Note: the PDK is modified. The flow below ran on IHP SG13G2 with a modified .lib file, in which the cells' delays, pin capacitances and power were randomly rescaled. The results are therefore not those of the original IHP SG13G2. The other PDK files (.lef, .gds, wire RC) are unchanged.

### src/rtl/recv_word_pkg.sv
`default_nettype none
//------------------------------------------------------------------------------
// Module : recv_word_pkg
// Brief  : Shared UART receive definitions: frame FSM encoding, line levels.
// Rev    : 1.0  initial release
//------------------------------------------------------------------------------
package recv_word_pkg;

    // Frame FSM state encoding
    typedef logic [2:0] frame_state_t;

    localparam frame_state_t ST_IDLE      = 3'd0;
    localparam frame_state_t ST_START     = 3'd1;
    localparam frame_state_t ST_DATA      = 3'd2;
    localparam frame_state_t ST_STOP      = 3'd3;
    localparam frame_state_t ST_WAIT_IDLE = 3'd4;

    // Serial line levels
    localparam logic UART_IDLE_LEVEL = 1'b1;
    localparam logic START_LEVEL     = 1'b0;

endpackage
`default_nettype wire

### src/rtl/recv_word_if.sv
`default_nettype none
//------------------------------------------------------------------------------
// Module : recv_word_if
// Brief  : Serial line in, reassembled word and status pulses out.
//          master = line driver / word consumer, slave = recv_word.
// Rev    : 1.0  initial release
//------------------------------------------------------------------------------
interface recv_word_if #(
    parameter int DATA_SIZE = 16
) ();

    logic                 rx_in;
    logic [DATA_SIZE-1:0] data_out;
    logic                 valid_out;
    logic                 busy_out;
    logic                 frame_err_out;
    logic                 timeout_out;

    modport master (
        output rx_in,
        input  data_out, valid_out, busy_out, frame_err_out, timeout_out
    );

    modport slave (
        input  rx_in,
        output data_out, valid_out, busy_out, frame_err_out, timeout_out
    );

endinterface
`default_nettype wire

### src/rtl/recv_word_uart_rx_frame.sv
`default_nettype none
//------------------------------------------------------------------------------
// Module : uart_rx_frame
// Brief  : Single UART frame receiver: 2-FF synchroniser, bit timer and
//          frame FSM (start, FRAME_SIZE data bits LSB first, one stop bit).
// Rev    : 1.0  initial release
//------------------------------------------------------------------------------
module uart_rx_frame
    import recv_word_pkg::*;
#(
    parameter int CLK_BAUD_RATIO = 25,
    parameter int FRAME_SIZE     = 8
) (
    input  wire logic                  clk,
    input  wire logic                  rst_n,
    input  wire logic                  rx,
    output logic [FRAME_SIZE-1:0]      frame_out,
    output logic                       frame_done,
    output logic                       frame_err,
    output logic                       line_idle,
    output logic                       start_seen,
    output logic                       start_ok
);

    localparam int TW = $clog2(CLK_BAUD_RATIO);
    localparam int IW = (FRAME_SIZE > 1) ? $clog2(FRAME_SIZE) : 1;

    localparam logic [TW-1:0] c_half = TW'(CLK_BAUD_RATIO / 2);
    localparam logic [TW-1:0] c_full = TW'(CLK_BAUD_RATIO - 1);
    localparam logic [TW-1:0] c_one  = TW'(1);
    localparam logic [IW-1:0] c_last = IW'(FRAME_SIZE - 1);
    localparam logic [IW-1:0] c_inc  = IW'(1);

    logic                  r_sync1;
    logic                  r_sync2;
    logic                  r_prev;
    frame_state_t          r_state;
    logic [TW-1:0]         r_timer;
    logic [IW-1:0]         r_idx;
    logic [FRAME_SIZE-1:0] r_shift;

    logic w_fall;
    logic w_expired;

    assign w_fall    = (r_prev == UART_IDLE_LEVEL) && (r_sync2 == START_LEVEL);
    assign w_expired = (r_timer == '0);

    // Synchronise the asynchronous line and keep one extra stage for edge detection
    always_ff @(posedge clk or negedge rst_n) begin
        if (!rst_n) begin
            r_sync1 <= UART_IDLE_LEVEL;
            r_sync2 <= UART_IDLE_LEVEL;
            r_prev  <= UART_IDLE_LEVEL;
        end else begin
            r_sync1 <= rx;
            r_sync2 <= r_sync1;
            r_prev  <= r_sync2;
        end
    end

    // Frame FSM: half-bit to the start-bit centre, then one full bit per sample
    always_ff @(posedge clk or negedge rst_n) begin
        if (!rst_n) begin
            r_state <= ST_IDLE;
            r_timer <= '0;
            r_idx   <= '0;
            r_shift <= '0;
        end else begin
            case (r_state)
                ST_IDLE: begin
                    if (w_fall) begin
                        r_timer <= c_half;
                        r_state <= ST_START;
                    end
                end
                ST_START: begin
                    if (w_expired) begin
                        if (r_sync2 == START_LEVEL) begin
                            r_idx   <= '0;
                            r_timer <= c_full;
                            r_state <= ST_DATA;
                        end else begin
                            r_state <= ST_IDLE;
                        end
                    end else begin
                        r_timer <= r_timer - c_one;
                    end
                end
                ST_DATA: begin
                    if (w_expired) begin
                        r_shift <= (r_shift >> 1) | (FRAME_SIZE'(r_sync2) << (FRAME_SIZE - 1));
                        r_timer <= c_full;
                        if (r_idx == c_last) begin
                            r_state <= ST_STOP;
                        end else begin
                            r_idx <= r_idx + c_inc;
                        end
                    end else begin
                        r_timer <= r_timer - c_one;
                    end
                end
                ST_STOP: begin
                    if (w_expired) begin
                        r_state <= (r_sync2 == UART_IDLE_LEVEL) ? ST_IDLE : ST_WAIT_IDLE;
                    end else begin
                        r_timer <= r_timer - c_one;
                    end
                end
                ST_WAIT_IDLE: begin
                    if (r_sync2 == UART_IDLE_LEVEL) begin
                        r_state <= ST_IDLE;
                    end
                end
                default: r_state <= ST_IDLE;
            endcase
        end
    end

    // Event strobes are decoded straight from the sampling cycle
    assign frame_out  = r_shift;
    assign frame_done = (r_state == ST_STOP)  && w_expired && (r_sync2 == UART_IDLE_LEVEL);
    assign frame_err  = (r_state == ST_STOP)  && w_expired && (r_sync2 == START_LEVEL);
    assign start_ok   = (r_state == ST_START) && w_expired && (r_sync2 == START_LEVEL);
    assign start_seen = (r_state == ST_IDLE)  && w_fall;
    assign line_idle  = (r_state == ST_IDLE);

endmodule
`default_nettype wire

### src/rtl/recv_word.sv
`default_nettype none
//------------------------------------------------------------------------------
// Module : recv_word
// Brief  : Receives FRAMES UART frames and reassembles them into one word,
//          first frame in the lowest bits; flags framing errors and gap
//          timeouts between frames of a word.
// Rev    : 1.0  initial release
//------------------------------------------------------------------------------
module recv_word
    import recv_word_pkg::*;
#(
    parameter int CLK_BAUD_RATIO = 25,
    parameter int FRAME_SIZE     = 8,
    parameter int FRAMES         = 2,
    parameter int GAP_TIMEOUT    = 16
) (
    input  wire logic clk_in,
    input  wire logic rst_n_in,
    recv_word_if.slave bus
);

    localparam int DATA_SIZE = FRAME_SIZE * FRAMES;
    localparam int KW        = $clog2(FRAMES + 1);
    localparam int GAP_LIMIT = GAP_TIMEOUT * CLK_BAUD_RATIO;
    localparam int GW        = $clog2(GAP_LIMIT + 1);

    localparam logic [KW-1:0] c_k_last   = KW'(FRAMES - 1);
    localparam logic [KW-1:0] c_k_inc    = KW'(1);
    localparam logic [GW-1:0] c_gap_last = GW'(GAP_LIMIT - 1);
    localparam logic [GW-1:0] c_gap_inc  = GW'(1);

    logic [FRAME_SIZE-1:0] w_frame;
    logic                  w_frame_done;
    logic                  w_frame_err;
    logic                  w_line_idle;
    logic                  w_start_seen;
    logic                  w_start_ok;
    logic [DATA_SIZE-1:0]  w_word_next;
    logic                  w_gap_run;
    logic                  w_gap_hit;

    logic [KW-1:0]         r_k;
    logic [GW-1:0]         r_gap;
    logic [DATA_SIZE-1:0]  r_word;
    logic [DATA_SIZE-1:0]  r_data;
    logic                  r_valid;
    logic                  r_busy;
    logic                  r_ferr;
    logic                  r_tmo;

    uart_rx_frame #(
        .CLK_BAUD_RATIO (CLK_BAUD_RATIO),
        .FRAME_SIZE     (FRAME_SIZE)
    ) u_frame (
        .clk        (clk_in),
        .rst_n      (rst_n_in),
        .rx         (bus.rx_in),
        .frame_out  (w_frame),
        .frame_done (w_frame_done),
        .frame_err  (w_frame_err),
        .line_idle  (w_line_idle),
        .start_seen (w_start_seen),
        .start_ok   (w_start_ok)
    );

    // Drop the just-received frame into its slot of the partial word
    always_comb begin
        w_word_next = r_word;
        for (int i = 0; i < FRAMES; i++) begin
            if (r_k == KW'(i)) begin
                w_word_next[i*FRAME_SIZE +: FRAME_SIZE] = w_frame;
            end
        end
    end

    // Gap timer only runs while a word is partially assembled and the line is idle
    assign w_gap_run = (r_k != '0) && w_line_idle;
    assign w_gap_hit = w_gap_run && (r_gap == c_gap_last);

    // Gap counter: expiry takes priority over a coincident start edge
    always_ff @(posedge clk_in or negedge rst_n_in) begin
        if (!rst_n_in) begin
            r_gap <= '0;
        end else if (!w_gap_run || w_gap_hit || w_start_seen) begin
            r_gap <= '0;
        end else begin
            r_gap <= r_gap + c_gap_inc;
        end
    end

    // Word assembly, frame counter and status pulses
    always_ff @(posedge clk_in or negedge rst_n_in) begin
        if (!rst_n_in) begin
            r_k     <= '0;
            r_word  <= '0;
            r_data  <= '0;
            r_valid <= 1'b0;
            r_busy  <= 1'b0;
            r_ferr  <= 1'b0;
            r_tmo   <= 1'b0;
        end else begin
            r_valid <= 1'b0;
            r_ferr  <= 1'b0;
            r_tmo   <= 1'b0;
            if (w_frame_done) begin
                if (r_k == c_k_last) begin
                    r_data  <= w_word_next;
                    r_valid <= 1'b1;
                    r_busy  <= 1'b0;
                    r_k     <= '0;
                end else begin
                    r_word <= w_word_next;
                    r_k    <= r_k + c_k_inc;
                end
            end else if (w_frame_err) begin
                r_ferr <= 1'b1;
                r_busy <= 1'b0;
                r_k    <= '0;
            end else if (w_gap_hit) begin
                r_tmo  <= 1'b1;
                r_busy <= 1'b0;
                r_k    <= '0;
            end else if (w_start_ok) begin
                r_busy <= 1'b1;
            end
        end
    end

    assign bus.data_out      = r_data;
    assign bus.valid_out     = r_valid;
    assign bus.busy_out      = r_busy;
    assign bus.frame_err_out = r_ferr;
    assign bus.timeout_out   = r_tmo;

endmodule
`default_nettype wire

### src/flat_wrapper.sv
// flat-port wrapper written by rule: the top's interface ports become plain ports
module recv_word_flat import recv_word_pkg::*;
#(
    parameter int CLK_BAUD_RATIO = 25,
    parameter int FRAME_SIZE     = 8,
    parameter int FRAMES         = 2,
    parameter int GAP_TIMEOUT    = 16
)
  (clk_in, rst_n_in, bus_rx_in, bus_data_out, bus_valid_out, bus_busy_out, bus_frame_err_out, bus_timeout_out);
  recv_word_if #(.DATA_SIZE(((8) * (2)))) bus_i ();
  input  wire logic clk_in;
  input  wire logic rst_n_in;
  input wire logic [$bits(bus_i.rx_in)-1:0] bus_rx_in;
  output wire logic [$bits(bus_i.data_out)-1:0] bus_data_out;
  output wire logic [$bits(bus_i.valid_out)-1:0] bus_valid_out;
  output wire logic [$bits(bus_i.busy_out)-1:0] bus_busy_out;
  output wire logic [$bits(bus_i.frame_err_out)-1:0] bus_frame_err_out;
  output wire logic [$bits(bus_i.timeout_out)-1:0] bus_timeout_out;
  assign bus_i.rx_in = bus_rx_in;
  assign bus_data_out = bus_i.data_out;
  assign bus_valid_out = bus_i.valid_out;
  assign bus_busy_out = bus_i.busy_out;
  assign bus_frame_err_out = bus_i.frame_err_out;
  assign bus_timeout_out = bus_i.timeout_out;
  recv_word #(.CLK_BAUD_RATIO(CLK_BAUD_RATIO), .FRAME_SIZE(FRAME_SIZE), .FRAMES(FRAMES), .GAP_TIMEOUT(GAP_TIMEOUT)) u_core (.clk_in(clk_in), .rst_n_in(rst_n_in), .bus(bus_i));
endmodule
### config.mk
export PLATFORM = ihp-sg13g2
export DESIGN_NAME = recv_word_flat
export DESIGN_NICKNAME = d
export VERILOG_FILES = /design/src/rtl/recv_word_pkg.sv /design/src/rtl/recv_word_if.sv /design/src/rtl/recv_word_uart_rx_frame.sv /design/src/rtl/recv_word.sv /design/src/flat_wrapper.sv
export SDC_FILE = /design/constraint.sdc
export NUM_CORES = 1
export LEC_CHECK = 0
export BUFFER_PORTS_ARGS = -buffer_cell sg13g2_buf_4
export CORE_ASPECT_RATIO = 1.25
export CORE_UTILIZATION = 30
export CTS_BUF_LIST = sg13g2_buf_8
export DETAILED_ROUTE_END_ITERATION = 12
export LIB_FILES = /design/modified/sg13g2_stdcell_typ_1p20V_25C.lib
export SYNTH_ARGS = -nofsm -noshare
export SYNTH_HDL_FRONTEND = slang
export SYNTH_SLANG_ARGS = --single-unit
export TNS_END_PERCENT = 1
### constraint.sdc
create_clock -name clk_in -period 1.8 [get_ports clk_in]
set_input_delay 0.36 -clock clk_in [delete_from_list [all_inputs] [get_ports clk_in]]
set_output_delay 0.36 -clock clk_in [all_outputs]
set_load 0.01 [all_outputs]
### ihp-sg13g2_excerpts/config.mk
# From ihp-sg13g2/config.mk (excerpt)
# A value set with ?= is a default, which the design's own settings replace.
export DONT_USE_CELLS += \
sg13g2_lgcp_1 \
sg13g2_sighold \
sg13g2_slgcp_1 \
sg13g2_dfrbp_2
export MIN_ROUTING_LAYER    ?= Metal2
export MAX_ROUTING_LAYER    ?= Metal5
### ihp-sg13g2_excerpts/tech.lef
# From ihp-sg13g2/lef/sg13g2_tech.lef (excerpt)
LAYER Metal1
  TYPE ROUTING ;
  DIRECTION HORIZONTAL ;
  PITCH 0.42 ;
  WIDTH 0.16 ;
END Metal1
LAYER Metal2
  TYPE ROUTING ;
  DIRECTION VERTICAL ;
  PITCH 0.48 ;
  WIDTH 0.20 ;
END Metal2
LAYER Metal3
  TYPE ROUTING ;
  DIRECTION HORIZONTAL ;
  PITCH 0.42 ;
  WIDTH 0.20 ;
END Metal3
LAYER Metal4
  TYPE ROUTING ;
  DIRECTION VERTICAL ;
  PITCH 0.48 ;
  WIDTH 0.20 ;
END Metal4
LAYER Metal5
  TYPE ROUTING ;
  DIRECTION HORIZONTAL ;
  PITCH 0.42 ;
  WIDTH 0.20 ;
END Metal5
# From ihp-sg13g2/lef/sg13g2_stdcell.lef (excerpt)
SITE CoreSite
  CLASS CORE ;
  SIZE 0.48 BY 3.78 ;
END CoreSite
### ihp-sg13g2_excerpts/setRC.tcl
# From ihp-sg13g2/setRC.tcl (excerpt)
# Resistance in kohm and capacitance in pF, per um of wire. Final timing uses extracted values instead.
set_layer_rc -layer Metal2 -resistance 2.53519E-03 -capacitance 1.69121E-04
set_layer_rc -layer Metal3 -resistance 1.54329E-03 -capacitance 1.82832E-04
set_layer_rc -layer Metal4 -resistance 6.31424E-04 -capacitance 1.66454E-04
set_layer_rc -layer Metal5 -resistance 6.84051E-04 -capacitance 8.57431E-05
set_wire_rc -signal -resistance 2.07259E-03 -capacitance 1.73072E-04
set_wire_rc -clock -resistance 2.48603E-03 -capacitance 1.44812E-04
### ihp-sg13g2_excerpts/modified/cells.lib
/* modified .lib: these are not the original PDK's values */
/* Excerpt of the modified library that the flow read. It holds, for a selection of cell families,
   the type with the most instances after synthesis of the first run. Some cells of the worst setup
   path after layout of the first run are included. Some of that path's arcs have their delay table,
   with only the index points near the path's slews and loads. Where several tables fit an arc's
   edges, the slowest sets its delay; tables that set no delay on this path are left out. Further
   tables are examples, with their first few index points only. Other cells, attributes and tables
   are omitted. */
/* /design/modified/sg13g2_stdcell_typ_1p20V_25C.lib (modified) */
library (sg13g2_stdcell_typ_1p20V_25C) {
  delay_model : table_lookup;
  capacitive_load_unit (1,pf);
  leakage_power_unit : "1pW";
  time_unit : "1ns";
  voltage_unit : "1V";
  nom_voltage : 1.2;
  power_lut_template (POWER_7x7ds1) {
    variable_1 : input_transition_time;
    variable_2 : total_output_net_capacitance;
  }
  lu_table_template (TIMING_DELAY_7x7ds1) {
    variable_1 : input_net_transition;
    variable_2 : total_output_net_capacitance;
  }
  power_lut_template (passive_POWER_7x1ds1) {
    variable_1 : input_transition_time;
  }
  cell (sg13g2_a21oi_1) {
    area : 9.072;
    cell_leakage_power : 170.571;
    pin (Y) {
      direction : "output";
      function : "!((A1*A2)+B1)";
      internal_power () {
        related_pin : "B1";
        rise_power (POWER_7x7ds1) {
          index_1 ("0.0186, 0.0966");
          index_2 ("0.001, 0.0234, 0.039");
          values ( \
            "0.00127877, 0.00153391, 0.00151038", \
            "0.00124488, 0.00139201, 0.00141939" \
          );
        }
      }
    }
    pin (A1) {
      direction : "input";
      capacitance : 0.00232072;
    }
    pin (A2) {
      direction : "input";
      capacitance : 0.00234811;
    }
    pin (B1) {
      direction : "input";
      capacitance : 0.00221628;
    }
  }
  cell (sg13g2_a221oi_1) {
    area : 14.5152;
    pin (Y) {
      direction : "output";
      function : "!((A1*A2)+(B1*B2)+C1)";
      timing () {
        related_pin : "A2";
        timing_sense : negative_unate;
        timing_type : combinational;
        when : "(A1 * !B1 * !B2 * !C1)";
        cell_fall (TIMING_DELAY_7x7ds1) {
          index_1 ("0.3294, 0.6408");
          index_2 ("0.001, 0.0234");
          values ( \
            "0.23641, 0.45159", \
            "0.317979, 0.594974" \
          );
        }
      }
    }
    pin (A1) {
      direction : "input";
      capacitance : 0.00228424;
    }
    pin (A2) {
      direction : "input";
      capacitance : 0.0023119;
    }
    pin (B1) {
      direction : "input";
      capacitance : 0.00225189;
    }
    pin (B2) {
      direction : "input";
      capacitance : 0.00232585;
    }
    pin (C1) {
      direction : "input";
      capacitance : 0.00219904;
    }
  }
  cell (sg13g2_and4_1) {
    area : 14.5152;
    cell_leakage_power : 202.039;
    pin (X) {
      direction : "output";
      function : "(A*B*C*D)";
      timing () {
        related_pin : "A";
        timing_sense : positive_unate;
        timing_type : combinational;
        cell_rise (TIMING_DELAY_7x7ds1) {
          index_1 ("0.0186, 0.0966");
          index_2 ("0.001, 0.0234, 0.039");
          values ( \
            "0.154745, 0.267444, 0.329416", \
            "0.19565, 0.309282, 0.371144" \
          );
        }
      }
    }
    pin (A) {
      direction : "input";
      capacitance : 0.00239347;
    }
    pin (B) {
      direction : "input";
      capacitance : 0.00252075;
    }
    pin (C) {
      direction : "input";
      capacitance : 0.0025161;
    }
    pin (D) {
      direction : "input";
      capacitance : 0.00252414;
    }
  }
  cell (sg13g2_buf_4) {
    area : 14.5152;
    cell_leakage_power : 485.79;
    pin (X) {
      direction : "output";
      function : "A";
      timing () {
        related_pin : "A";
        timing_sense : positive_unate;
        timing_type : combinational;
        cell_rise (TIMING_DELAY_7x7ds1) {
          index_1 ("0.0186, 0.0966");
          index_2 ("0.001, 0.0936");
          values ( \
            "0.0977905, 0.202131", \
            "0.155336, 0.261309" \
          );
        }
      }
    }
    pin (A) {
      direction : "input";
      capacitance : 0.00355406;
    }
  }
  cell (sg13g2_dfrbpq_1) {
    area : 48.9888;
    cell_leakage_power : 668.776;
    pin (Q) {
      direction : "output";
      function : "IQ";
      timing () {
        related_pin : "CLK";
        timing_sense : non_unate;
        timing_type : rising_edge;
        cell_fall (TIMING_DELAY_7x7ds1) {
          index_1 ("0.0186, 0.0966");
          index_2 ("0.001, 0.0234");
          values ( \
            "0.175885, 0.238395", \
            "0.218759, 0.281412" \
          );
        }
      }
    }
    pin (CLK) {
      direction : "input";
      capacitance : 0.00293586;
      internal_power () {
        rise_power (passive_POWER_7x1ds1) {
          index_1 ("0.0186, 0.0966, 0.174");
          values ( \
            "0.0086165, 0.00831519, 0.00833578" \
          );
        }
      }
    }
    pin (D) {
      direction : "input";
      capacitance : 0.0015048;
    }
    pin (RESET_B) {
      direction : "input";
      capacitance : 0.00539186;
    }
    ff (IQ,IQN) {
      clear : "RESET_B'";
      clocked_on : "CLK";
      next_state : "D";
    }
  }
  cell (sg13g2_inv_1) {
    area : 5.4432;
    cell_leakage_power : 119.706;
    pin (Y) {
      direction : "output";
      function : "!(A)";
      timing () {
        related_pin : "A";
        timing_sense : negative_unate;
        timing_type : combinational;
        cell_rise (TIMING_DELAY_7x7ds1) {
          index_1 ("0.0186, 0.0966");
          index_2 ("0.001, 0.0234");
          values ( \
            "0.0195365, 0.0806521", \
            "0.0378417, 0.12101" \
          );
        }
      }
    }
    pin (A) {
      direction : "input";
      capacitance : 0.00223661;
    }
  }
  cell (sg13g2_mux2_1) {
    area : 18.144;
    cell_leakage_power : 352.265;
    pin (X) {
      direction : "output";
      function : "(!S*A0)+(S*A1)";
      timing () {
        related_pin : "A0";
        timing_sense : positive_unate;
        timing_type : combinational;
        cell_rise (TIMING_DELAY_7x7ds1) {
          index_1 ("0.0186, 0.0966");
          index_2 ("0.001, 0.0234");
          values ( \
            "0.0730967, 0.138437", \
            "0.105955, 0.171603" \
          );
        }
      }
      internal_power () {
        related_pin : "S";
        rise_power (POWER_7x7ds1) {
          index_1 ("0.0186, 0.0966");
          index_2 ("0.001, 0.0234");
          values ( \
            "0.00499222, 0.00520155", \
            "0.00494199, 0.0051407" \
          );
        }
      }
    }
    pin (A0) {
      direction : "input";
      capacitance : 0.00214102;
    }
    pin (A1) {
      direction : "input";
      capacitance : 0.00222115;
    }
    pin (S) {
      direction : "input";
      capacitance : 0.00388874;
    }
  }
  cell (sg13g2_nand2_1) {
    area : 7.2576;
    cell_leakage_power : 176.303;
    pin (Y) {
      direction : "output";
      function : "!(A*B)";
    }
    pin (A) {
      direction : "input";
      capacitance : 0.00222217;
    }
    pin (B) {
      direction : "input";
      capacitance : 0.00229315;
    }
  }
  cell (sg13g2_nand2b_1) {
    area : 9.072;
    pin (Y) {
      direction : "output";
      function : "!(!A_N*B)";
      timing () {
        related_pin : "A_N";
        timing_sense : positive_unate;
        timing_type : combinational;
        cell_fall (TIMING_DELAY_7x7ds1) {
          index_1 ("0.0186, 0.0966, 0.174");
          index_2 ("0.001, 0.0234");
          values ( \
            "0.0632768, 0.160273", \
            "0.0958067, 0.193402", \
            "0.115988, 0.213884" \
          );
        }
      }
    }
    pin (A_N) {
      direction : "input";
      capacitance : 0.00172648;
    }
    pin (B) {
      direction : "input";
      capacitance : 0.00232953;
    }
  }
  cell (sg13g2_nor2_1) {
    area : 7.2576;
    cell_leakage_power : 180.773;
    pin (Y) {
      direction : "output";
      function : "!(A+B)";
      timing () {
        related_pin : "B";
        timing_sense : negative_unate;
        timing_type : combinational;
        cell_rise (TIMING_DELAY_7x7ds1) {
          index_1 ("0.0186, 0.0966, 0.174, 0.3294");
          index_2 ("0.0234, 0.039");
          values ( \
            "0.241753, 0.371487", \
            "0.292591, 0.422469", \
            "0.340487, 0.472218", \
            "0.424607, 0.569958" \
          );
        }
      }
    }
    pin (A) {
      direction : "input";
      capacitance : 0.00316231;
    }
    pin (B) {
      direction : "input";
      capacitance : 0.00303582;
    }
  }
  cell (sg13g2_o21ai_1) {
    area : 9.072;
    cell_leakage_power : 203.89;
    pin (Y) {
      direction : "output";
      function : "!((A1+A2)*B1)";
      timing () {
        related_pin : "A1";
        timing_sense : negative_unate;
        timing_type : combinational;
        cell_rise (TIMING_DELAY_7x7ds1) {
          index_1 ("0.0186, 0.0966");
          index_2 ("0.001, 0.0234, 0.039");
          values ( \
            "0.0768677, 0.257171, 0.380632", \
            "0.109651, 0.294437, 0.418223" \
          );
        }
      }
    }
    pin (A1) {
      direction : "input";
      capacitance : 0.00256238;
    }
    pin (A2) {
      direction : "input";
      capacitance : 0.00253886;
    }
    pin (B1) {
      direction : "input";
      capacitance : 0.00243932;
    }
  }
  cell (sg13g2_or2_1) {
    area : 9.072;
    cell_leakage_power : 224.045;
    pin (X) {
      direction : "output";
      function : "(A+B)";
    }
    pin (A) {
      direction : "input";
      capacitance : 0.00227125;
    }
    pin (B) {
      direction : "input";
      capacitance : 0.00211335;
    }
  }
  cell (sg13g2_or3_1) {
    area : 12.7008;
    pin (X) {
      direction : "output";
      function : "(A+B+C)";
      timing () {
        related_pin : "A";
        timing_sense : positive_unate;
        timing_type : combinational;
        cell_fall (TIMING_DELAY_7x7ds1) {
          index_1 ("0.0186, 0.0966, 0.174");
          index_2 ("0.039, 0.0648, 0.108");
          values ( \
            "0.287565, 0.35698, 0.470004", \
            "0.319763, 0.388888, 0.502043", \
            "0.343252, 0.412691, 0.525886" \
          );
        }
      }
    }
    pin (A) {
      direction : "input";
      capacitance : 0.00238669;
    }
    pin (B) {
      direction : "input";
      capacitance : 0.00232542;
    }
    pin (C) {
      direction : "input";
      capacitance : 0.00221083;
    }
  }
  cell (sg13g2_xnor2_1) {
    area : 14.5152;
    cell_leakage_power : 407.063;
    pin (Y) {
      direction : "output";
      function : "!(A^B)";
      timing () {
        related_pin : "A";
        timing_sense : non_unate;
        timing_type : combinational;
        cell_rise (TIMING_DELAY_7x7ds1) {
          index_1 ("0.0186, 0.0966, 0.174");
          index_2 ("0.001, 0.0234");
          values ( \
            "0.0527642, 0.180823", \
            "0.0794797, 0.212026", \
            "0.0960758, 0.238976" \
          );
        }
      }
    }
    pin (A) {
      direction : "input";
      capacitance : 0.00618397;
    }
    pin (B) {
      direction : "input";
      capacitance : 0.00559714;
    }
  }
}
The following results are with the modified .lib, not the original.
# After elaboration in Yosys (flattened, before gate mapping)
# Cells that the tools add are included.
# Widths: inputs -> output; s select.
[classes] n_reduce_logical=27 muxes=39 n_eq_ne=18 n_bitwise=3 add_sub_neg=4
[ops] cell="$mux 3" n=11
[ops] cell="$mux 5" n=5
[ops] cell="$pmux 5 s4" n=1
[ops] cell="$ne 2x2->1 const B" n=9
[ops] cell="$mux 8" n=2
[ops] cell="$pmux 3 s5" n=1
[ops] cell="$mux 1" n=12
[ops] cell="$mux 2" n=5
[ops] cell="$add 9x1->9 const B" n=1
[ops] cell="$eq 9x9->1 const B" n=1
[ops] cell="$logic_and 1x1->1" n=9
[ops] cell="$mux 9" n=1
[ops] cell="$or 7x8->8" n=1
[ops] cell="$reduce_and 2->1" n=4
[ops] cell="$reduce_bool 4->1" n=2
[ops] cell="$eq 3x2->1 const B" n=2
[ops] cell="$eq 3x3->1 const B" n=2
[ops] cell="$pmux 3 s2" n=1
[ops] cell="$reduce_and 6->1" n=1
[ops] cell="$logic_not 5->1" n=1
[ops] cell="$reduce_and 5->1" n=1
[ops] cell="$sub 5x1->5 const B" n=1
[ops] cell="$reduce_and 4->1" n=1
[ops] cell="$reduce_bool 2->1" n=2
[ops] cell="12 further kinds" n=14
[totals] out_inout_bits=20 reg_bits=69 word_cells=106 input_bits=3

# Longest topological paths before layout
# Gate-level depths: netlist of the first run.
[depth] ltp_word=7 depth_mapped=7 mapped_depth_nobuf=5

# By module
# Synthesis of the first run repeated with hierarchy kept, for this count alone.
[hier_totals] hier_cells=229 hier_area_um2=4802.7
[by_module_without_submodules] mod="recv_word" instances=1 cells_each=119 area_per_inst_um2=2866.7 seq_area_each_um2=1910.6
[by_module_without_submodules] mod="uart_rx_frame" instances=1 cells_each=110 area_per_inst_um2=1936.0 seq_area_each_um2=1077.8

# Least setup slack after synthesis of the first run
# Ideal clock, no wire load.
[synth_timing] path_type="reg-to-reg" start="register u_core.u_frame.r_timer[0]" end="register u_core.r_data[10] (netlist: u_core.bus.data_out[10])" slack_ps=378 path_stages_with_launch=8 synth_period_minus_slack_ps=1422 setup_time_ps=134 n_path_buf=3 t_arrival_ps=1288 t_required_ps=1666 path_cell_list="dfrbpq_1 or3_1 buf_4 nor4_2 nand3b_1 buf_4 buf_4 mux2_1"
[synth_between] elab_chain_cells=4
[synth_lines] element="from (decl)" line="recv_word_uart_rx_frame.sv:38" rtl="logic [TW-1:0] r_timer;"
[synth_lines] element="from (signal assigned)" line="recv_word_uart_rx_frame.sv:72" rtl="r_timer <= c_half;"
[synth_lines] element="from (signal assigned)" line="recv_word_uart_rx_frame.sv:80" rtl="r_timer <= c_full;"
[synth_lines] element="from (signal assigned)" line="recv_word_uart_rx_frame.sv:86" rtl="r_timer <= r_timer - c_one;"
[synth_lines] element="$logic_not 5->1" line="recv_word_uart_rx_frame.sv:46" rtl="assign w_expired = (r_timer == '0);"
[synth_lines] element="$logic_and 1x1->1 (2 in a row)" line="recv_word_uart_rx_frame.sv:121" rtl="assign frame_done = (r_state == ST_STOP) && w_expired && (r_sync2 == UART_IDLE_LEVEL);"
[synth_lines] element="$reduce_and 2->1 (no line)"
[synth_lines] element="to (signal assigned)" line="recv_word.sv:107" rtl="r_data <= w_word_next;"
[synth_lines] element="to (decl)" line="recv_word.sv:45" rtl="logic [DATA_SIZE-1:0] r_data;"
# No other way between the ends.
# A chain may end at the register's enable or synchronous reset.

# Worst setup path after layout of the first run
[layout_timing] start="register u_core.u_frame.r_timer[0]" end="register u_core.u_frame.r_state[0]"
[layout_between] elab_chain_cells=3 elab_cells_between_ends=5 cone_classes="3 x eq/ne; 2 x reduce/logical"
[layout_lines] element="$logic_not 5->1 *" line="recv_word_uart_rx_frame.sv:46"
[layout_lines] element="$ne 2x2->1 (no line)"
[layout_lines] element="$reduce_and 6->1 (no line) *"
[layout_lines] element="to (signal assigned)" line="recv_word_uart_rx_frame.sv:104" rtl="r_state <= (r_sync2 == UART_IDLE_LEVEL) ? ST_IDLE : ST_WAIT_IDLE;"
[layout_lines] element="to (decl)" line="recv_word_uart_rx_frame.sv:37" rtl="frame_state_t r_state;"
# Mark *: on every way between the ends. The rest lies on a longest branch, timed or not.

# Cells and area after synthesis of the first run, for the excerpt's cell types
[synth_cells_by_type] cell="dfrbpq_1" n=61 total_area_um2=2988.3
[synth_cells_by_type] cell="mux2_1" n=32 total_area_um2=580.6
[synth_cells_by_type] cell="nor2_1" n=21 total_area_um2=152.4
[synth_cells_by_type] cell="a21oi_1" n=17 total_area_um2=154.2
[synth_cells_by_type] cell="nand2_1" n=13 total_area_um2=94.3
[synth_cells_by_type] cell="o21ai_1" n=10 total_area_um2=90.7
[synth_cells_by_type] cell="nand2b_1" n=6 total_area_um2=54.4
[synth_cells_by_type] cell="inv_1" n=6 total_area_um2=32.7
[synth_cells_by_type] cell="xnor2_1" n=4 total_area_um2=58.1
[synth_cells_by_type] cell="and4_1" n=3 total_area_um2=43.5
[synth_cells_by_type] cell="buf_4" n=3 total_area_um2=43.5
[synth_cells_by_type] cell="or2_1" n=3 total_area_um2=27.2
[synth_cells_by_type] cell="a221oi_1" n=1 total_area_um2=14.5
[synth_cells_by_type] cell="or3_1" n=1 total_area_um2=12.7
[synth_cells_by_type] cell="types not in the excerpt (13)" n=38 total_area_um2=417.3
[synth_cells_by_type] cell="total" n=219 total_area_um2=4764.6

# Worst setup path after layout of the first run, arc by arc
# With extracted wires. A load is pins plus wire; the timer also models wire resistance, so a delay can differ from the table's value at that load.
[layout_launch] path_type="reg-to-reg" launch_clock_arrival_ns=0.3132
[layout_arcs] cell="dfrbpq_1" pins="CLK to Q" edges="rise to fall" input_wire_delay_ns=0.0000 input_slew_ns=0.0384 fanout=6 load_cap_pF=0.0208 arc_delay_ns=0.2418
[layout_arcs] cell="or3_1" pins="A to X" edges="fall to fall" input_wire_delay_ns=0.0002 input_slew_ns=0.0813 fanout=8 load_cap_pF=0.0394 arc_delay_ns=0.3143
[layout_arcs] cell="nor2_1" pins="B to Y" edges="fall to rise" input_wire_delay_ns=0.0003 input_slew_ns=0.1610 fanout=7 load_cap_pF=0.0292 arc_delay_ns=0.3811
[layout_arcs] cell="a221oi_1" pins="A2 to Y" edges="rise to fall" input_wire_delay_ns=0.0002 input_slew_ns=0.3722 fanout=1 load_cap_pF=0.0022 arc_delay_ns=0.2596
[layout_arcs] cell="nand2b_1" pins="A_N to Y" edges="fall to fall" input_wire_delay_ns=0.0000 input_slew_ns=0.1724 fanout=1 load_cap_pF=0.0036 arc_delay_ns=0.1269
[layout_arcs] cell="a21oi_1" pins="A1 to Y" edges="fall to rise" input_wire_delay_ns=0.0000 input_slew_ns=0.0472 fanout=1 load_cap_pF=0.0036 arc_delay_ns=0.1152
[layout_path_end] t_arrival_ns=1.7529 t_required_ns=1.9551 slack_ns=0.2022

The following results are with the modified .lib, not the original.
==> impl_results.md, run 1 <==
* Status: finished with violations
* Failing checks: max-fanout violations
* Layout area overhead at 17.4%
* Latest clock arrival within the worst-skew pair at 320 ps
* Clock sink count at 61
* Xor/xnor cell area share of the yosys netlist at 2.44%
* Syn Nets at 222
* Wl on Metal2 at 3700 µm
* Share of layout cells above drive strength 1 at 16.4%
* Antenna-violating nets left at 0
* Clock tree buffer depth at 2
* Fin crit share at 88.8%
* Cell with the most instances after synthesis: dfrbpq_1
* Hold Fails Final Rpt at 0
* Reg2reg setup slack at 200 ps
* Worst-Margin Slew at 372 ps
* Placeable Area at 0.0153 mm²
* Initial antenna violation count at 0
* Worst Hold Class: in -> reg
* # IOs at 23
* Top delay family on crit path: simple AND/OR/NAND/NOR gates
* Die Footprint at 0.0260 mm²
* Clock Skew at 6.06 ps
* DR WL/cell at 24.2 µm
* Final slew viol count at 0
* Worst hold slack at 183 ps
* Initial Util at 31.2%
* Ranking of synthesized cells by area: dfrbpq_1 (63%), mux2_1 (12%), a21oi_1 (3.2%)
* Mapped Area at 0.00476 mm²
* Compound-Gate Fraction of Synth Area at 7.01%
* Antenna diodes at 0
* Max-Cap Viols at 0
* Relative slew slack at 85.2%
* YS warnings at 1
* Vias in the first global route at 1821
* Placed cell area at 0.00517 mm²
* Power Density at 551 mW/mm²
* Synth top area share at 62.7%
* FILL cells at 941
* Die Wd at 148 µm
* Register area share after synthesis at 62.7%
* Simple-gate share of the synthesized area at 13.2%
* Gr ovfl total at 0
* GR Util All Layers at 3.95%
* Die height at 176 µm
* Crit Path Category: reg -> reg
* WP buf/inv at 0
* Worst vdd ir at 0.00328 V
* Mux cell area share after synthesis at 12.2%
* Pins over their fanout limit at 1
* Global-route wire length before repair at 11300 µm
* Slowest stage delay, CP at 380 ps
* Post-CTS setup buffer count at 0
* Clock slew at reported path FFs at 40 ps
* CTS tree: built
* LEAKAGE at 714 nW
* Fin nets at 276
* N_taps at 0
* Cells along the critical path: or3_1 -> nor2_1 -> a221oi_1 -> nand2b_1 -> a21oi_1
* WP data required at 1960 ps
* Commonest cells in the netlist: dfrbpq_1 (61), mux2_1 (32), nor2_1 (21), a21oi_1 (17), nand2_1 (13)
* Metal3 routed WL at 2790 µm
* Post-Syn Instances at 219
* Non-Filler Instances at 274
* Clock share of power at 34.3%
* First-pass DRT Iterations at 4
* Combinational power share at 11.8%
* # hold bufs at CTS at 0
* Pint at 2.40 mW
* Number of port buffers at 22
* Critical path's slowest cell: nor2_1
* WL final at 6640 µm
* Net Sw Power at 683 µW
* Synthesis-stage register bit count at 61
* Final GP Congestion at 0.457
* FF+latch area at 0.00299 mm²
* # rows at 36
* Via Count at 1697
* Final setup fails at 0
* Netlist cell types at 27
* Post-route cell area at 0.00559 mm²
* CP Launch Type: register
* Max Fclk at 626 MHz
* Metal4 WL post-DR at 145 µm
* Setup tns final at 0 ps
* Combinational family with the most area after synthesis: simple AND/OR/NAND/NOR gates
* CTS buffer count at 17
* Critical path fanouts, max at 8
* Worst Path Arrival at 1750 ps
* Post_cts resized at 0
* Dpl hpwl at 4900 µm
* DP Cell Count at 254
* Sw frac at 22.2%
* Area of the multi-input gates at 0.00166 mm²
* Via density at 6.19
* DRC viols at 0
* Top FF cell, synth: dfrbpq_1
* H-tree Lvls at 4
* Nature of the critical path endpoint: register
* Cell taking the most area after synthesis: dfrbpq_1
* Pin count of the biggest net entering global routing at 17
* Seq pwr share at 53.9%
* Final Total Pwr at 3.08 mW
* Final min period at 1600 ps
* DRT iter0 DRCs at 127
* Syn Area/Cell at 21.8 µm²
* RSZ-0062 raised after global routing: no
* Root Driver: buf_8
## power by group through the flow
stage                     registers, mW  clock network, mW  logic, mW
after floorplan                    1.65                  0      0.271
after global placement             1.68                  0      0.350
after detailed placement           1.68                  0      0.355
after CTS                          1.66               1.08      0.365
after global routing               1.68               1.14      0.417
final                              1.66               1.06      0.363
## layer usage
metal	global-route usage (%)	part of all wire, %	vias to the layer above
Metal2	10.4	56	737
Metal5	0	0.090	-
Metal3	5.89	42	39
Metal1	-	-	918
Metal4	0	2.2	3
## through the flow
step / util [%] / worst slack (ps)
after floorplan: - / 378
after global placement: 33.9 / 248
after detailed placement: 33.9 / 233
after CTS: 36.6 / 225
after global routing: 36.6 / 47.1
final: 36.6 / 202
## cell type report
class                      instances  share of cell area [%]
clock buffer                      17                    7.17
clock inverter                     3                   0.292
inverter                           6                   0.584
timing repair buffer              43                    8.83
sequential                        61                    53.4
multi-input combinational        144                    29.7
## layout by cell type, fill, tap and decap left out, types with 5 or more instances in the layout
| master | instances |
|---|---|
| a21oi_1 | 17 |
| nand3_1 | 6 |
| buf_4 | 22 |
| inv_1 | 9 |
| dfrbpq_1 | 61 |
| nand2b_1 | 6 |
| nor2_1 | 21 |
| buf_1 | 17 |
| buf_8 | 18 |
| mux2_1 | 32 |
| a21o_1 | 5 |
| nand2_1 | 13 |
| o21ai_1 | 10 |
## path summary, 6_finish.rpt
check	startpoint	end	cells after the start
max	u_core.u_frame.r_timer[0]	u_core.u_frame.r_state[0]	5
max in group asynchronous	rst_n_in	u_core.bus.data_out[12]	3
min reg2reg	u_core.u_frame.r_sync1	u_core.u_frame.r_sync2	0
min in group asynchronous	rst_n_in	u_core.u_frame.r_sync1	1
min	bus_rx_in	u_core.u_frame.r_sync1	2
max reg2reg	u_core.u_frame.r_timer[0]	u_core.u_frame.r_state[0]	5
## state kept, by name, indices dropped and copies added (netlist names)
signal                    count
u_core.u_frame.r_prev         1
u_core.bus.data_out          16
u_core.u_frame.r_idx          3
u_core.u_frame.frame_out      8
u_core.bus.timeout_out        1
u_core.bus.frame_err_out      1
u_core.u_frame.r_timer        5
u_core.bus.valid_out          1
u_core.u_frame.r_sync1        1
u_core.u_frame.r_sync2        1
u_core.u_frame.r_state        3
u_core.r_word                 8
u_core.r_k                    2
u_core.bus.busy_out           1
u_core.r_gap                  9
## kinds of logic after synthesis
| logic type | Yosys count |
|---|---|
| flip-flops | 61 |
| XOR/XNOR | 8 |
| AO/OA/AOI/OAI | 34 |
| AND/OR/NAND/NOR | 70 |
| buffers and inverters | 14 |
| multiplexers | 32 |
Note: power is estimated with default switching activity, not from simulation.
==> run 2: changes to the inputs <==
--- a/config.mk
+++ b/config.mk
@@ -12,4 +12,5 @@
 export DETAILED_ROUTE_END_ITERATION = 12
 export LIB_FILES = /design/modified/sg13g2_stdcell_typ_1p20V_25C.lib
+export RECOVER_POWER = 100
 export SYNTH_ARGS = -nofsm -noshare
 export SYNTH_HDL_FRONTEND = slang
==> constraint.sdc (replaced) <==
create_clock -name clk_in -period 1.8 [get_ports clk_in]
set_input_delay 0.36 -clock clk_in [delete_from_list [all_inputs] [get_ports clk_in]]
set_output_delay 0.36 -clock clk_in [all_outputs]
set_load 0.02 [all_outputs]
The following results are with the modified .lib, not the original.
==> run 2 against run 1 <==
Net effect: the run still ends with max-fanout violations unresolved; worst hold slack better by 42 ps; maximum frequency up 2.3%; critical path depth unchanged; design area down 3.2%; combinational power down 3%; sequential share of layout area up 1.8 points; global-route usage unchanged; setup slack better by 37 ps; register-to-register slack better by 40 ps; total power down 0.40%; die area unchanged; critical endpoint unchanged.
==> impl_results.md, run 2 (same netlist as run 1, synthesis figures left out) <==
* Clock tree buffer depth at 2
* Hold Fails Final Rpt at 0
* Worst Hold Class: reg -> reg
* Relative slew slack at 86.1%
* Global-route wire length before repair at 11300 µm
* Max Fclk at 640 MHz
* # rows at 36
* CTS buffer count at 17
* H-tree Lvls at 4
* DRT iter0 DRCs at 125
* Setup tns final at 0 ps
* Share of layout cells above drive strength 1 at 6.57%
* Reg2reg setup slack at 240 ps
* Final slew viol count at 0
* Pin count of the biggest net entering global routing at 17
* Number of port buffers at 22
* Worst-Margin Slew at 350 ps
* Crit Path Category: reg -> reg
* RR Startpoint: u_core.u_frame.r_timer[0]
* Antenna diodes at 0
* N_taps at 0
* # IOs at 23
* R2R depth at 5
* Area of the multi-input gates at 0.00165 mm²
* Via Count at 1701
* Worst Path Arrival at 1710 ps
* Failing checks: max-fanout violations
* Layout area overhead at 13.6%
* DR WL/cell at 24.3 µm
* Min-delay src: u_core.u_frame.r_sync1
* WL final at 6650 µm
* Largest register FFs at 16
* Dpl hpwl at 4900 µm
* Latest clock arrival within the worst-skew pair at 320 ps
* Max-Cap Viols at 0
* Most frequent cells in the layout: dfrbpq_1 (61), buf_1 (42), mux2_1 (32)
* First-pass DRT Iterations at 4
* Nature of the critical path endpoint: register
* Die Wd at 148 µm
* WP data required at 1950 ps
* Clock Skew at 5.89 ps
* CTS tree: built
* Final setup fails at 0
* Final GP Congestion at 0.457
* GR Util All Layers at 3.95%
* Critical path fanouts, max at 8
* Initial antenna violation count at 0
* Initial Util at 31.2%
* Status: finished with violations
* Antenna-violating nets left at 0
* Final min period at 1560 ps
* Post_cts resized at 0
* DRC viols at 0
* FF+latch area at 0.00299 mm²
* Commonest non-fill, non-tap cell in the layout: dfrbpq_1
* Power Density at 567 mW/mm²
* Via density at 6.21
* Root Driver: buf_8
* Pins over their fanout limit at 1
* # hold bufs at CTS at 0
* Die height at 176 µm
* LEAKAGE at 715 nW
* Final Total Pwr at 3.07 mW
* Post-CTS setup buffer count at 0
* Clock slew at reported path FFs at 40 ps
* Worst R2R End: u_core.u_frame.r_state[0]
* FILL cells at 967
* Gr ovfl total at 0
* Vias in the first global route at 1821
* WHS Endpoint: u_core.u_frame.r_sync2
* Fin crit share at 86.7%
* Worst vdd ir at 0.00546 V
* CP Launch Type: register
* RSZ-0062 raised after global routing: no
* Placeable Area at 0.0153 mm²
* Clock sink count at 61
* Fin nets at 276
* Die Footprint at 0.0260 mm²
* Hold Path Depth at 0
==> run 2: worst max path at each step <==
stage,start,to,slack [ps],cells past startpoint
floorplan,u_core.u_frame.r_timer[0],u_core.bus.data_out[10],380,7
global placement,u_core.u_frame.r_timer[0],u_core.u_frame.r_state[0],250,5
detailed placement,u_core.u_frame.r_timer[0],u_core.u_frame.r_state[0],230,5
CTS,u_core.u_frame.r_timer[0],u_core.bus.data_out[14],220,5
global route,u_core.u_frame.r_timer[0],u_core.u_frame.r_state[0],60,5
finish,u_core.u_frame.r_timer[0],u_core.u_frame.r_state[0],240,5
==> run 2: cell type report <==
cell class,instances,share of cell area (%)
multi-input cells,144,30.6
repair buffers,43,5.90
flip-flops and latches,61,55.2
clock inverters,3,0.302
inverters,6,0.604
clock buffers,17,7.41
==> run 2: critical path, cell delays in order, from the launching register on <==
cell and delay (ps):
dfrbpq_1 240, or3_1 310, nor2_1 360, a221oi_1 250, nand2b_1 120, a21oi_1 120
==> run 2: routing by layer <==
metal   global-route usage (%)  vias to the layer above  wire [µm]
Metal1                       -                      918          -
Metal2                    10.4                      745       3670
Metal3                    5.89                       38       2810
Metal4                       0                        0        180
Metal5                       0                        -          0
==> run 2: power by group <==
group | switching (mW) | internal, mW
clock | 0.366 | 0.690
sequential | 0.0826 | 1.58
combinational | 0.232 | 0.121
total | 0.681 | 2.39
==> run 2: metrics by stage <==
step | cells | util (%) | worst slack (ps) | area (µm²) | hold WS (ps)
2_1_floorplan | 219 | - | 377 | 4760 | 210
3_3_place_gp | 254 | 33.9 | 248 | 5170 | 212
3_5_place_dp | 254 | 33.9 | 233 | 5170 | 212
4_1_cts | 274 | 36.6 | 225 | 5590 | 166
5_1_grt | 274 | 35.4 | 61.7 | 5410 | 230
6_report | 274 | 35.4 | 239 | 5410 | 225
==> run 3: changes to the inputs <==
Settings changed: SETUP_SLACK_MARGIN set to 0.3, SYNTH_HIERARCHICAL set to 1.
The following results are with the modified .lib, not the original.
==> run 3 against run 2 <==
Net effect: the flow still finishes with violations (max-fanout violations); core utilization rose by 0.90 points; wire length rose by 8.1%; die area rose by 0.62%; critical path type unchanged; largest cell class unchanged; highest routed layer unchanged.
==> impl_results.md, run 3 <==
* Pint at 2.39 mW
* Failing checks: max-fanout violations
* Ranking of synthesized cells by area: dfrbpq_1 (62%), mux2_1 (12%), o21ai_1 (2.6%)
* Share of layout cells above drive strength 1 at 9.74%
* Metal3 routed WL at 3210 µm
* Global-route wire length before repair at 11900 µm
* Synth top area share at 62.2%
* Clock Skew at 6.84 ps
* Final GP Congestion at 0.451
* Seq pwr share at 52.8%
* Antenna-violating nets left at 0
* Wl on Metal2 at 3810 µm
* Relative slew slack at 86.5%
* Latest clock arrival within the worst-skew pair at 320 ps
* Critical path's slowest cell: dfrbpq_1
* R2R depth at 8
* Fin nets at 298
* Final worst setup slack at 164 ps
* Commonest cells in the netlist: dfrbpq_1 (61), mux2_1 (32), nor2_1 (17), inv_1 (15), o21ai_1 (14)
* Vias in the first global route at 1967
* Placeable Area at 0.0158 mm²
* Top FF cell, synth: dfrbpq_1
* Worst R2R End: u_core/bus.data_out[14]
* Syn Nets at 232
* Via density at 6.06
* Net Sw Power at 672 µW
* Sw frac at 21.9%
* DRC viols at 0
* Fin crit share at 90.9%
* Setup tns final at 0 ps
* Mapped Area at 0.00480 mm²
* Largest register FFs at 16
* Final slew viol count at 0
* CTS tree: built
* Cell taking the most area after synthesis: dfrbpq_1
* # hold bufs at CTS at 0
* Commonest non-fill, non-tap cell in the layout: dfrbpq_1
* Hold Path Depth at 0
* Worst Path Arrival at 1820 ps
* LEAKAGE at 738 nW
* Cells along the critical path: nor3_2 -> and2_2 -> nand3_1 -> nor2_2 -> nand3_1 -> buf_8 -> buf_8 -> mux2_1
* Worst vdd ir at 0.00744 V
* Reg2reg setup slack at 160 ps
* Slowest stage delay, CP at 250 ps
* Synthesis-stage register bit count at 61
* Pin count of the biggest net entering global routing at 17
* Combinational family with the most area after synthesis: simple AND/OR/NAND/NOR gates
* Clock slew at reported path FFs at 40 ps
* RR Startpoint: u_core/u_frame/r_timer[0]
* Initial antenna violation count at 0
* Post-Syn Instances at 229
* Final Util at 36.3%
* Simple-gate share of the synthesized area at 14.9%
* Nature of the critical path endpoint: register
* Power Density at 535 mW/mm²
* Max-Cap Viols at 0
* GR Util All Layers at 4.09%
* Syn Area/Cell at 21.0 µm²
* Gr ovfl total at 0
* Die height at 176 µm
* Area of the multi-input gates at 0.00168 mm²
* Most frequent cells in the layout: dfrbpq_1 (59), buf_1 (50), mux2_1 (32)
* Dpl hpwl at 5020 µm
* DR WL/cell at 23.3 µm
* Xor/xnor cell area share of the yosys netlist at 2.12%
* Die Footprint at 0.0261 mm²
* Status: finished with violations
* # IOs at 23
* Netlist cell types at 29
* Pins over their fanout limit at 1
* Mux cell area share after synthesis at 12.1%
* Crit Path Category: reg -> reg
* Worst Hold Class: reg -> reg
* Die Wd at 148 µm
* # rows at 37
* Cell with the most instances after synthesis: dfrbpq_1
* DRT iter0 DRCs at 92
* FF+latch area at 0.00299 mm²
* Clock share of power at 36.2%
* Worst-Margin Slew at 339 ps
* Antenna diodes at 0
* CP Launch Type: register
* Critical path fanouts, max at 8
* First-pass DRT Iterations at 4
* Layout area overhead at 19.2%
* Combinational power share at 10.9%
* H-tree Lvls at 4
* FILL cells at 977
* Root Driver: buf_8
* N_taps at 0
* YS warnings at 5
* Min-delay src: u_core/u_frame/r_sync1
* Metal4 WL post-DR at 168 µm
* Clock tree buffer depth at 2
* Max Fclk at 611 MHz
* Compound-Gate Fraction of Synth Area at 5.51%
* Final Total Pwr at 3.06 mW
* Final min period at 1640 ps
* Hold Fails Final Rpt at 0
* WL final at 7190 µm
* Number of port buffers at 22
* Final setup fails at 0
* Pre-CTS WS at 145 ps
* Via Count at 1866
* CTS buffer count at 17
* Clock sink count at 61
* RSZ-0062 raised after global routing: yes
* WP data required at 1980 ps
* Initial Util at 30.4%
* WHS Endpoint: u_core/u_frame/r_sync2
* Register area share after synthesis at 62.2%
-- run 3: cell types whose count changed after synthesis, moves of 4 or more --
cell | before | now
nand4_1 | 0 | 5
nor3_1 | 2 | 8
inv_1 | 6 | 15
nand3_1 | 6 | 10
a21oi_1 | 17 | 8
nor2_1 | 21 | 17
o21ai_1 | 10 | 14
-- run 3: final cells by class --
cell class	count	share of cell area, %
repair buffers	55	8.62
multi-input cells	145	29.3
flip-flops and latches	61	52.2
inverters	15	1.43
clock buffers	17	7.00
clock inverters	15	1.43
-- run 3: what timing repair did --
action	4_1_cts	5_1_grt
endpoints found under the hold margin	0	0
pin swaps	5	3
setup buffers	13	0
resized for setup	11	0
setup endpoints to repair	25	40
-- run 3: logic make-up (layout without fill, tap and decap cells) --
kind of cell              Yosys count  after routing
AOI/OAI and AO/OA                  27             27
xor gates and xnor gates            7              7
buffers and inverters              23            102
DFF                                61             61
muxes                              32             32
and+or+nand+nor                    79             79
-- run 3: stage by stage --
stage               area (µm²)  instances  hold WS [ps]
finish                    5730        308           224
global route              5730        308           231
CTS                       5890        308           173
detailed placement        5220        263           211
global placement          5220        263           212
floorplan                 4870        229           210
-- run 3: worst max path at each step --
stage | start | endpoint | slack (ps) | cells after the start
after floorplan | u_core/u_frame/r_timer[1] | u_core/bus.data_out[10] | 150 | 8
after global routing | u_core/u_frame/r_timer[0] | u_core/bus.data_out[7] | 50 | 8
after global placement | u_core/u_frame/r_timer[0] | u_core/bus.data_out[15] | 160 | 7
after CTS | u_core/u_frame/r_timer[1] | u_core/bus.data_out[10] | 270 | 8
final | u_core/u_frame/r_timer[0] | u_core/bus.data_out[14] | 160 | 8
after detailed placement | u_core/u_frame/r_timer[3] | u_core/bus.data_out[14] | 150 | 7
-- run 3: critical path: cells and delay by family (launching register included) --
kind,cells,cell delay (ps)
flops,1,250
buf+inv,2,280
mux,1,120
simple gates,5,840
-- run 3: power by group through the flow --
stage	clock network [mW]	registers [mW]	logic (mW)
after detailed placement	0	1.64	0.319
final	1.11	1.62	0.335
after global placement	0	1.64	0.317
after floorplan	0	1.62	0.212
after CTS	1.14	1.62	0.343
after global routing	1.21	1.63	0.384
-- run 3: per-layer routing --
| metal | vias to the layer above | part of all wire, % | GRT usage, % |
|---|---|---|---|
| Metal1 | 987 | - | - |
| Metal2 | 846 | 53 | 10.1 |
| Metal5 | - | 0 | 0 |
| Metal3 | 33 | 45 | 6.61 |
| Metal4 | 0 | 2.3 | 0 |
